--- config.mk ---
export PLATFORM = asap7
export DESIGN_NAME = n64_joybus_poller
export DESIGN_NICKNAME = d
export VERILOG_FILES = /design/src/rtl/n64_pkg.sv /design/src/rtl/n64_joybus_poller_line_sync.sv /design/src/rtl/n64_joybus_poller.sv
export SDC_FILE = /design/constraint.sdc
export NUM_CORES = 1
export LEC_CHECK = 0
export ABC_CLOCK_PERIOD_IN_PS = 370
export BUFFER_PORTS_ARGS = -buffer_cell BUFx2_ASAP7_75t_R
export CAP_MARGIN = 0
export CORE_UTILIZATION = 40
export CORNER = TC
export CTS_CLUSTER_SIZE = 24
export DETAILED_ROUTE_END_ITERATION = 8
export PLACE_DENSITY_LB_ADDON = 0.08
export SYNTH_ARGS = -nofsm -noshare
export SYNTH_HDL_FRONTEND = slang
export SYNTH_HIERARCHICAL = 1
export SYNTH_MINIMUM_KEEP_SIZE = 0
export SYNTH_SLANG_ARGS = --single-unit
--- constraint.sdc ---
# times in ps, capacitances in fF
create_clock -name i_clk -period 370 [get_ports i_clk]
set_input_delay 74 -clock i_clk [delete_from_list [all_inputs] [get_ports i_clk]]
set_output_delay 74 -clock i_clk [all_outputs]
set_load 2 [all_outputs]
--- src/rtl/n64_pkg.sv ---
// n64_pkg: shared Joybus constants, FSM states and reply-to-button mapping.
package n64_pkg;
  typedef enum logic [2:0] {IDLE, TX, RX_WAIT, RX_BIT, RX_STOP, UPDATE, ERROR} state_t;
  localparam logic [7:0] POLL_CMD = 8'h01;
  localparam int RESP_BITS = 32;
  localparam int TX_BITS = 9;
  localparam int US_SHORT = 1;
  localparam int US_SAMPLE = 2;
  localparam int US_LONG = 3;
  localparam int US_BIT = 4;
  localparam int BTN_UP = 0;
  localparam int BTN_DOWN = 1;
  localparam int BTN_LEFT = 2;
  localparam int BTN_RIGHT = 3;
  localparam int BTN_START = 4;
  localparam int BTN_SELECT = 5;
  localparam int BTN_A = 6;
  localparam int BTN_B = 7;
  localparam int BTN_X = 8;
  localparam int BTN_Y = 9;
  localparam int BTN_L = 10;
  localparam int BTN_R = 11;
  // lr = {L, R}, c_dl = {Cdown, Cleft}; stick beyond the threshold folds into the D-pad
  function automatic logic [11:0] map_buttons(input logic [7:0] b0, input logic [1:0] lr,
                                              input logic [1:0] c_dl, input logic [7:0] x,
                                              input logic [7:0] y, input int thresh);
    logic [11:0] m;
    m = '0;
    m[BTN_UP] = b0[3] | (int'($signed(y)) > thresh);
    m[BTN_DOWN] = b0[2] | (int'($signed(y)) < -thresh);
    m[BTN_LEFT] = b0[1] | (int'($signed(x)) < -thresh);
    m[BTN_RIGHT] = b0[0] | (int'($signed(x)) > thresh);
    m[BTN_START] = b0[4];
    m[BTN_SELECT] = b0[5];
    m[BTN_A] = b0[7];
    m[BTN_B] = b0[6];
    m[BTN_X] = c_dl[0];
    m[BTN_Y] = c_dl[1];
    m[BTN_L] = lr[1];
    m[BTN_R] = lr[0];
    return m;
  endfunction
endpackage

--- src/rtl/n64_joybus_poller_line_sync.sv ---
// n64_line_sync: two-flop synchroniser for the Joybus pin plus falling-edge pulse.
module n64_line_sync (
  input  logic i_clk,
  input  logic i_rst_n,
  input  logic i_line,
  output logic o_sync,
  output logic o_fall
);
  logic r_meta, r_sync, r_prev;
  always_ff @(posedge i_clk or negedge i_rst_n)
    if (!i_rst_n) {r_meta, r_sync, r_prev} <= 3'b111;
    else {r_meta, r_sync, r_prev} <= {i_line, r_meta, r_sync};
  assign o_sync = r_sync;
  assign o_fall = r_prev & ~r_sync;
endmodule

--- src/rtl/n64_joybus_poller.sv ---
// n64_joybus_poller: periodic Joybus poll (0x01) and 32-bit status deserialiser
// driving the shared 12-bit button vector and signed stick outputs.
module n64_joybus_poller
  import n64_pkg::*;
#(
  parameter int CLK_FREQ_HZ = 12000000,
  parameter int POLL_PERIOD_US = 16000,
  parameter int TIMEOUT_US = 200,
  parameter int STICK_THRESH = 32
) (
  input  logic        i_clk,
  input  logic        i_rst_n,
  input  logic        i_n64_in,
  output logic        o_n64_oe,
  output logic [11:0] o_buttons,
  output logic [7:0]  o_stick_x,
  output logic [7:0]  o_stick_y,
  output logic        o_valid,
  output logic        o_present,
  output logic        o_err
);
  localparam int US_CYC = CLK_FREQ_HZ / 1000000;
  state_t r_state;
  logic [15:0] r_pre, r_us;
  logic [8:0] r_tx_sr;
  logic [3:0] r_tx_bit;
  logic [5:0] r_rx_cnt;
  logic [31:0] r_shift;
  logic r_stop_fell;
  logic w_sync, w_fall, w_tick;
  logic [15:0] w_low_us;
  n64_line_sync u_sync (
    .i_clk  (i_clk),
    .i_rst_n(i_rst_n),
    .i_line (i_n64_in),
    .o_sync (w_sync),
    .o_fall (w_fall)
  );
  // prescaler restarts on every phase change so all bit timing is edge-relative
  assign w_tick = r_pre == 16'(US_CYC - 1);
  assign w_low_us = r_tx_sr[8] ? 16'(US_SHORT) : 16'(US_LONG);
  always_ff @(posedge i_clk or negedge i_rst_n) begin
    if (!i_rst_n) begin
      r_state <= IDLE;
      r_pre <= '0;
      r_us <= '0;
      r_tx_sr <= '0;
      r_tx_bit <= '0;
      r_rx_cnt <= '0;
      r_shift <= '0;
      r_stop_fell <= 1'b0;
      o_n64_oe <= 1'b0;
      o_buttons <= '0;
      o_stick_x <= '0;
      o_stick_y <= '0;
      o_valid <= 1'b0;
      o_present <= 1'b0;
      o_err <= 1'b0;
    end else begin
      r_pre <= w_tick ? '0 : r_pre + 16'd1;
      if (w_tick) r_us <= r_us + 16'd1;
      o_valid <= 1'b0;
      o_err <= 1'b0;
      o_n64_oe <= 1'b0;
      case (r_state)
        IDLE:
          if (w_tick && r_us == 16'(POLL_PERIOD_US - 1)) begin
            r_state <= TX;
            r_us <= '0;
            r_tx_sr <= {POLL_CMD, 1'b1};
            r_tx_bit <= '0;
          end
        TX: begin
          o_n64_oe <= r_us < w_low_us;
          if (w_tick && r_us == 16'(US_BIT - 1)) begin
            r_us <= '0;
            r_tx_sr <= r_tx_sr << 1;
            r_tx_bit <= r_tx_bit + 4'd1;
            if (r_tx_bit == 4'(TX_BITS - 1)) begin
              r_state <= RX_WAIT;
              r_rx_cnt <= '0;
            end
          end
        end
        RX_WAIT:
          if (w_fall) begin
            r_state <= RX_BIT;
            r_pre <= '0;
            r_us <= '0;
          end else if (w_tick && r_us == 16'(TIMEOUT_US - 1)) r_state <= ERROR;
        RX_BIT:
          if (w_tick && r_us == 16'(US_SAMPLE - 1)) begin
            r_shift <= {r_shift[30:0], w_sync};
            r_rx_cnt <= r_rx_cnt + 6'd1;
            r_us <= '0;
            r_stop_fell <= 1'b0;
            r_state <= r_rx_cnt == 6'(RESP_BITS - 1) ? RX_STOP : RX_WAIT;
          end
        RX_STOP:
          if (!r_stop_fell && w_fall) begin
            r_stop_fell <= 1'b1;
            r_pre <= '0;
            r_us <= '0;
          end else if (r_stop_fell && w_sync) r_state <= UPDATE;
          else if (w_tick && r_us == 16'(TIMEOUT_US - 1)) r_state <= ERROR;
        UPDATE: begin
          o_buttons <= map_buttons(r_shift[31:24], r_shift[21:20], r_shift[18:17],
                                   r_shift[15:8], r_shift[7:0], STICK_THRESH);
          o_stick_x <= r_shift[15:8];
          o_stick_y <= r_shift[7:0];
          o_valid <= 1'b1;
          o_present <= 1'b1;
          r_state <= IDLE;
          r_pre <= '0;
          r_us <= '0;
        end
        ERROR: begin
          o_err <= 1'b1;
          o_present <= 1'b0;
          o_buttons <= '0;
          o_stick_x <= '0;
          o_stick_y <= '0;
          r_state <= IDLE;
          r_pre <= '0;
          r_us <= '0;
        end
        default: r_state <= IDLE;
      endcase
    end
  end
endmodule

# Yosys cells after proc, flatten, opt, wreduce, memory -nomap -nowiden
# Cells that the tools add are included.
# totals
out_inout_bits	32
memories	0
latch_bits	0
regBits	122
mem_bits_ro	0
ram_bits	0
# op_classes
n_mul	0
eq_ne	19
n_bitwise	6
shift	0
n_div	0
n_reduce_logical	18
muxes	42
n_addsub	4
magnitude_cmp	5
# op_table
op	count
16-bit two-way mux	9
16-bit case mux with 6 select lines	1
16-bit case mux with 3 select lines	1
16-bit by 1-bit adder with 16-bit output, second input constant	2
8-bit case mux with 2 select lines	2
3-bit two-way mux	9
12-bit case mux with 2 select lines	1
6-bit two-way mux	3
9-bit two-way mux	2
9-bit case mux with 2 select lines	1
16-bit by 1-bit == test with 1-bit output, second input constant	1
16-bit by 14-bit == test with 1-bit output, second input constant	1
16-bit by 2-bit == test with 1-bit output, second input constant	1
16-bit by 4-bit == test with 1-bit output, second input constant	1
16-bit by 8-bit == test with 1-bit output, second input constant	1
8-bit by 7-bit > comparator with 1-bit output, second input constant	2
16-bit by 2-bit < comparator with 1-bit output	1
8-bit by 6-bit < comparator with 1-bit output, second input constant	2
3-bit case mux with 5 select lines	1
2-bit != test, second input constant	6
6-bit case mux with 2 select lines	1
3-bit == test, second input constant	3
4-bit two-way mux	2
4-bit case mux with 2 select lines	1
21 further kinds	39

# Longest topological paths before layout
# Gate-level depths: netlist (run 1).
# logic_depth
ltp_word	6
mapped_depth	8

# By module
# Netlist (run 1), hierarchy kept.
# by_module_without_submodules
module	instances	area_each_um2	cells_per_inst	seq_area_each_um2
n64_joybus_poller	1	86.707	555	45.111
n64_line_sync	1	1.458	7	1.137

# Worst setup path before layout (run 1)
# No wires, ideal clock.
# synth_timing
kind	reg2reg
from	reg r_pre[7]
to	reg r_us[10]
slack_ps	30.3
period_less_slack_ps	339.7
path_stages_with_launch	8
path_buffers	1
arrival_ps	332.1
cell_sequence	DFFASRHQNx1 AND4x1 AND5x2 AND4x2 OAI22x1 OR4x2 BUFx12f AND2x4
# synth_between
elab_chain_len	4
# synth_rtl
item	line	rtl
start: declaration	n64_joybus_poller.sv:24	logic [15:0] r_pre, r_us;
start signal: assignment	n64_joybus_poller.sv:60	r_pre <= w_tick ? '0 : r_pre + 16'd1;
16-bit by 4-bit == test with 1-bit output (*)	n64_joybus_poller.sv:40	assign w_tick = r_pre == 16'(US_CYC - 1);
16-bit two-way mux (tied with other cells)	n64_joybus_poller.sv:61	if (w_tick) r_us <= r_us + 16'd1;
16-bit two-way mux, on equally long branches	n/a	
16-bit case mux with 6 select lines (*)	n64_joybus_poller.sv:65	case (r_state)
end signal: assignment	n64_joybus_poller.sv:61	
end: declaration	n64_joybus_poller.sv:24	
# Mark *: on every way between the ends. The rest lies on a longest branch, timed or not.
# A chain may end at the register's enable or synchronous reset.

# Worst setup path in the final report (run 1)
# layout_timing
from	reg r_pre[9]
to	reg r_us[15]
# The elaborated chain is that of the path after synthesis.

==> run metrics, run 1 <==
most used flip-flop cell after synthesis DFFASRHQNx1; Clock Sinks ~120; GPL Wtd Cong around 0.53; remaining global-route overflow 0; total of cells resized after clock tree synthesis 0; First DRT Iteration DRCs about 110; startpoint of the most critical register-to-register path r_pre[9]$_DFF_PN0_; routed length on M4 93 µm; CTS buffer count 17; final setup violation count 0; root buffer cell BUFx4; register area share after synthesis 52.5%; Post-Syn Area per Cell between 0.15 and 0.2 µm²; cell with the biggest individual delay on the critical path DFFASRHQNx1; worst path bufs/invs 0; starting utilization of the core area 40.9%; maxcap violations 0; register bit count reported by yosys approximately 120; leakage power summed over all cells around 0.085 µW; area delta synth->final 19.2%; Clk pin slew, worst setup/hold paths 15 ps; multi-input combinational cell area around 37 µm²; share of the synthesized area in the top cell type 52.5%; via count 5789; part of the total power dissipated in the clock network between 60 and 70%; Async SR Flop Fraction 100%; share of power burned in combinational logic about 3.0%; number of nets still failing antenna checks after routing 0; capture instance of the worst register-to-register path r_us[15]$_DFF_PN0_; post-synthesis instance area slightly below 90 µm²; endpoints failing hold 0; number of core rows 54; H-tree depth 4; fillcell total 1130; Die ar. 284 µm²; hpwl dp 1100 µm; proportion of total power due to net switching 30.1%; proportion of layout cells with a drive suffix above 1 between 20 and 25%; relative slew slack about three fifths; Chip Width approximately 17 µm; largest cells by area after synthesis DFFASRHQNx1 (52%), AND3x1 (6.6%), OAI22x1 (4.5%); footprint of the flip-flops and latches ~46 µm²; setup repair after global routing missed its margin false; maximum vdd drop 0.00237 V; sum of routed wire segments on M2 roughly 630 µm; cells after synthesis roughly 560; largest delay contributor family on the critical path simple AND/OR/NAND/NOR gates; critical path class flop to flop; kind of start point of the critical path flop; number of remaining DRC errors 0; max incr delay on CP ~73 ps; critical path data required time approximately 450 ps; hold slack final 5.56 ps; clock network latency to the later pin of the worst-skew pair ~84 ps; number of setup buffers added after CTS 0; antenna cells 0; M3 wire length between 800 and 900 µm; Yosys top cell by area DFFASRHQNx1; first-pass GRT wire length approximately 2700 µm; final-report max-slew violation count 0; switching pwr slightly below 200 µW; DRT Pass-1 Iters 4; Min Clock Period, post-route between 300 and 400 ps; Hold/Removal Path Class primary input to async pin; die extent in y ~17 µm; internal power 453 µW; number of top-level design ports 35; Max FO, Critical Path 16; post-synth cell types 38; Power per Cell Area around 6200 nW/µm²; WP data arrival 433 ps; cells traversed along the worst timing path AND4x1 -> AND5x2 -> AND4x2 -> OAI22x1 -> OR4x2 -> AND2x2; register share of total power 33.2%; fin nets approximately 740; CTS tree built; Sum Neg Setup Slack 0 ps; Worst R2R Setup Slack around 12 ps; clock skew ~6.2 ps; Routed wire per std cell roughly 1.8 µm; total routing resource utilization after global routing 7.14%; vias in the first global route 5583; warning count from the yosys run 33; Port Buffer Count 34; CORE AREA approximately 220 µm²; pin slew with the least headroom to its limit around 130 ps; final worst path period share a little under 100%; run status completed; Longest Clk Path Bufs 2; count of cells along the worst register-to-register path 6; vias per std cell 6.73; count leader, synth DFFASRHQNx1; commonest cells in the synthesized netlist DFFASRHQNx1 (122), AND3x1 (67), INVx1 (63); largest net degree at the start of global routing 62; Final Routed Wirelength 1580 µm; capturing element type of the critical path flop; maximum frequency from static timing analysis about 2.8 GHz
[flip-flops by register name (all words and copies together), names as in the netlist]
register / flops
r_us: 16
u_sync/r_meta: 1
o_present: 1
o_buttons: 12
o_stick_y: 8
o_err: 1
o_valid: 1
u_sync/o_sync: 1
r_pre: 16
r_stop_fell: 1
r_shift: 32
r_rx_cnt: 6
r_tx_bit: 4
u_sync/r_prev: 1
r_state: 3
r_tx_sr: 9
o_n64_oe: 1
o_stick_x: 8
[through the flow]
| step | area (µm²) | power (µW) | setup slack (ps) | std cells | utilization, % |
|---|---|---|---|---|---|
| 2_1_floorplan | 93.4 | 230 | 30.3 | 682 | - |
| 3_3_place_gp | 99.7 | 239 | 25.9 | 827 | 46.2 |
| 3_5_place_dp | 99.7 | 239 | 19.1 | 827 | 46.2 |
| 4_1_cts | 105 | 655 | 14.7 | 860 | 48.7 |
| 5_1_grt | 105 | 670 | 3.58 | 860 | 48.7 |
| 6_report | 105 | 648 | 12.3 | 860 | 48.7 |
[how the worst max path moves through the flow]
stage / from / to / slack [ps] / cells after the start
global placement: r_pre[9]$_DFF_PN0_ / r_us[3]$_DFF_PN0_ / 26 / 6
detailed placement: r_pre[9]$_DFF_PN0_ / r_us[15]$_DFF_PN0_ / 19 / 6
floorplan: r_pre[7]$_DFF_PN0_ / r_us[10]$_DFF_PN0_ / 30 / 7
CTS: r_pre[9]$_DFF_PN0_ / r_us[3]$_DFF_PN0_ / 15 / 6
finish: r_pre[9]$_DFF_PN0_ / r_us[15]$_DFF_PN0_ / 12 / 6
global route: r_pre[9]$_DFF_PN0_ / r_us[3]$_DFF_PN0_ / 4 / 6
[logic make-up (layout without fill, tap and decap cells)]
kind of cell               count (synthesis)  in the layout  share of synthesized area (%)
AOI/OAI and AO/OA                        121            121                           16.3
adders and majority gates                  1              1                          0.149
other                                      2            122                         0.0992
xor gates and xnor gates                  15             15                           2.73
and+or+nand+nor                          207            207                           22.3
DFF                                      122            122                           52.5
buffers and inverters                     94            164                           5.95
[timing repair]
item | in CTS | in global routing
endpoints found under the hold margin | 15 | 0
setup endpoints to repair | 0 | 0
hold buffers | 2 | 0
[power by group through the flow]
| stage | clock, µW | combinational (µW) | sequential (µW) |
|---|---|---|---|
| final | 414 | 19.6 | 215 |
| after global routing | 433 | 21.7 | 215 |
| after CTS | 420 | 19.5 | 215 |
| after detailed placement | 0 | 19.1 | 220 |
| after global placement | 0 | 19.0 | 220 |
| after floorplan | 0 | 9.95 | 220 |
[area by class of cell]
cell class,count,area share [%]
clock inverter,11,1.21
multi-input combinational,344,34.8
clock buffer,20,3.76
inverter,65,2.76
sequential,122,44.0
tap,108,3.00
timing repair buffer,68,5.34
tie,122,5.08
[per-layer routing]
metal	track usage, %	vias up	part of all wire (%)
M7	0	-	0
M6	0	0	0
M5	1.84	0	2.0
M4	1.90	34	5.9
M3	14.8	221	52
M2	16.3	3359	40
M1	-	2175	-
[cells in the final DEF (no fill, tap or decap), drive strengths merged]
| cell | n |
|---|---|
| DFFASRHQN | 122 |
| OAI21 | 12 |
| OR4 | 11 |
| OA211 | 2 |
| OR2 | 7 |
| NOR3 | 2 |
| OR3 | 22 |
| BUF | 88 |
| AO21 | 19 |
| AO221 | 2 |
| AND4 | 16 |
| OA221 | 1 |
| AND5 | 8 |
| XOR2 | 10 |
| NOR2 | 17 |
| CKINVDC | 1 |
| AOI21 | 32 |
| OA22 | 1 |
| AND3 | 67 |
| MAJ | 1 |
| INV | 75 |
| OR5 | 3 |
| AO32 | 2 |
| NAND2 | 27 |
| XNOR2 | 5 |
| AO31 | 1 |
| OAI22 | 27 |
| OA21 | 22 |
| AND2 | 27 |
| TIEHI | 122 |
Note: power is estimated with default switching activity, not from simulation.
==> run 2, diff against run 1 <==
Settings changed: ABC_AREA from default to 1, PLACE_DENSITY from default to 0.67, PLACE_DENSITY_LB_ADDON 0.08 to default.
==> run metrics, run 2 <==
run status completed; GPL Wtd Cong 0.533 (-0.30%); area delta synth->final 14.5%; share of power burned in combinational logic 3.1% (about the same); Finished Core Util 46.2% (-2.5 points); Min Clock Period, post-route 338 ps (-19.7 ps); Chip Width 18.3 µm (+8.6%); Yosys top cell by area DFFASRHQNx1; cells traversed along the worst timing path NAND2x1 -> NOR2x1 -> NAND2x2 -> NOR2x1 -> NAND2x1 -> NOR2x1 -> BUFx3 -> AOI21x1 -> AOI21x1; most numerous cell on the critical path NOR2x1; setup repair after global routing missed its margin false; flip-flop count of the largest register, all copies and words added 32 (unchanged); warning count from the yosys run 33 (unchanged); number of core rows 60 (+11%); capturing element type of the critical path flop; Power per Cell Area 5350 nW/µm² (-13%); first-pass GRT wire length 3000 µm (+12%); number of nets still failing antenna checks after routing 0 (unchanged); number of remaining DRC errors 0 (unchanged); placed cells 1047 (+27%); count leader, synth INVx1; total routing resource utilization after global routing 6.75% (-0.39 points); hpwl dp 1340 µm (+21%); First DRT Iteration DRCs 129 (+13%); multi-input combinational cell area 49.8 µm² (+36%); register share of total power 33.1% (about the same); part of the total power dissipated in the clock network 63.9% (about the same); Async SR Flop Fraction 100% (unchanged); max incr delay on CP 81 ps (+9 ps); DRT Pass-1 Iters 4 (unchanged); antenna cells 0 (unchanged); most common cell after layout, fill and taps aside INVx1; maximum frequency from static timing analysis 2.96 GHz (+5.8%); pre-CTS worst setup slack 33.8 ps (+14.6 ps); Routed wire per std cell 1.68 µm (-8.5%); final setup violation count 0 (unchanged); largest net degree at the start of global routing 44 (-29%); vias per std cell 6.24 (-7.3%); Final WS setup 32.0 ps (+19.7 ps); endpoints failing hold 0 (unchanged); post-synthesis instance area 106 µm² (+21%); Worst R2R Setup Slack 32 ps (+20 ps); cell with the biggest individual delay on the critical path DFFASRHQNx1; fillcell total 1376 (+22%); Final Routed Wirelength 1820 µm (+15%); WP data arrival 413 ps (-20 ps); starting utilization of the core area 40.4% (-0.50 points); proportion of layout cells with a drive suffix above 1 16.2% (-8.0 points); Die ar. 335 µm² (+18%); maximum vdd drop 0.00329 V (+39%); CTS buffer count 17 (unchanged); footprint of the flip-flops and latches 46.2 µm² (unchanged); final worst path period share 91.4% (-5.3 points); most frequent cells in the layout INVx1 (142), DFFASRHQNx1 (122), TIEHIx1 (122), NAND2x1 (111), AOI21x1 (85); CTS tree built; CORE AREA 263 µm² (+22%); startpoint of the most critical register-to-register path r_us[14]$_DFF_PN0_; post-synth cell types 31 (-18%); Port Buffer Count 34 (unchanged); H-tree depth 4 (unchanged); total of cells resized after clock tree synthesis 0 (unchanged); Longest Clk Path Bufs 2 (unchanged); kind of start point of the critical path flop; die extent in y 18.3 µm (+8.6%); proportion of total power due to net switching 28.7% (-1.4 points); Hold/Removal Path Class primary input to async pin; cells after synthesis 782 (+39%); vias in the first global route 6137 (+9.9%); clock network latency to the later pin of the worst-skew pair 84 ps (about the same); fin cells 1079 (+25%); Max FO, Critical Path 32 (+16); PnR Total Power 651 µW (+0.39%); largest delay contributor family on the critical path simple AND/OR/NAND/NOR gates; clock skew 6.19 ps (+0.0353 ps); Clock Sinks 122 (unchanged); maxcap violations 0 (unchanged); switching pwr 187 µW (-4.3%); critical path class flop to flop; leakage power summed over all cells 0.0931 µW (+9.9%); largest cells by area after synthesis DFFASRHQNx1 (44%), AOI21x1 (9.3%), NAND2x1 (9.1%); share of the synthesized area in the top cell type 43.5% (-8.9 points); fin nets 950 (+28%); most used flip-flop cell after synthesis DFFASRHQNx1; internal power 464 µW (+2.4%); pin slew with the least headroom to its limit 156 ps (+29.8 ps); largest register by flop count r_shift; commonest cells in the synthesized netlist INVx1 (142), DFFASRHQNx1 (122), NAND2x1 (111); Clk pin slew, worst setup/hold paths 16 ps (about the same); Post-Syn Area per Cell 0.136 µm² (-13%); final-report max-slew violation count 0 (unchanged); Sum Neg Setup Slack 0 ps (unchanged); number of top-level design ports 35 (unchanged); root buffer cell BUFx4; relative slew slack 51.2% (-9.3 points); start point of the critical path r_us[14]$_DFF_PN0_; registers with the highest flip-flop counts r_shift: 32 flops, r_pre: 16 flops, r_us: 16 flops; remaining global-route overflow 0 (unchanged); register area share after synthesis 43.5% (-8.9 points); register bit count reported by yosys 122 (unchanged); critical path data required time 445 ps (about the same); worst path bufs/invs 1 (+1); via count 6733 (+16%)
[run 2: cell types whose count changed in the layout (fill, tap and decap cells not counted), sizes merged, moves of 27 or more]
cell / delta
NAND2: +93
INV: +83
NOR2: +75
AOI21: +53
AND3: -43
OAI22: -27
[run 2: metrics by stage]
stage / hold WS (ps) / instance area, µm²
global route: 3.54 / 122
CTS: 6.22 / 122
global placement: 49.5 / 117
floorplan: 46.6 / 112
finish: 7.75 / 122
detailed placement: 49.8 / 117
[run 2: final cells by class]
class / count / share of cell area (%)
well taps: 120 / 2.88
repair buffers: 61 / 4.12
clock buffers: 23 / 3.54
inverters: 150 / 5.57
clock inverters: 8 / 0.587
flip-flops and latches: 122 / 38.0
tie cells: 122 / 4.39
multi-input cells: 473 / 40.9
[run 2: path summary, 6_finish.rpt]
| kind | end | cells past startpoint |
|---|---|---|
| worst max-delay path | r_shift[0]$_DFFE_PN0P_ | 9 |
| worst min-delay path | r_shift[9]$_DFFE_PN0P_ | 1 |
| worst max register to register | r_shift[0]$_DFFE_PN0P_ | 9 |
| worst min register to register | u_sync/o_sync$_DFF_PN1_ | 1 |
| max in group asynchronous | r_us[6]$_DFF_PN0_ | 2 |
| min in group i_clk | u_sync/r_meta$_DFF_PN1_ | 2 |
[run 2: power groups by stage]
stage | registers [µW] | logic, µW | clock network [µW]
2_1_floorplan | 220 | 9.98 | 0
3_3_place_gp | 220 | 19.5 | 0
3_5_place_dp | 220 | 19.6 | 0
4_1_cts | 215 | 19.8 | 421
5_1_grt | 215 | 21.9 | 434
6_report | 215 | 20.0 | 416
[run 2: what timing repair did]
| action | CTS | global route |
|---|---|---|
| hold buffers | 1 | 0 |
| endpoints found under the setup margin | 0 | 0 |
| setup buffers | 0 | 0 |
| hold endpoints to repair | 1 | 0 |
[run 2: kinds of logic after synthesis]
group / synth area share, %
flip-flops: 43.5
buffers and inverters: 9.57
XOR/XNOR: 1.36
other: 0.0823
AND/OR/NAND/NOR: 27.1
AO/OA/AOI/OAI: 18.4
[run 2: layer usage]
| metal | global-route usage [%] | wire, µm |
|---|---|---|
| M2 | 16.1 | 746 |
| M6 | 0 | 0 |
| M3 | 13.8 | 947 |
| M4 | 1.60 | 102 |
| M5 | 1.44 | 21 |
| M7 | 0 | 0 |
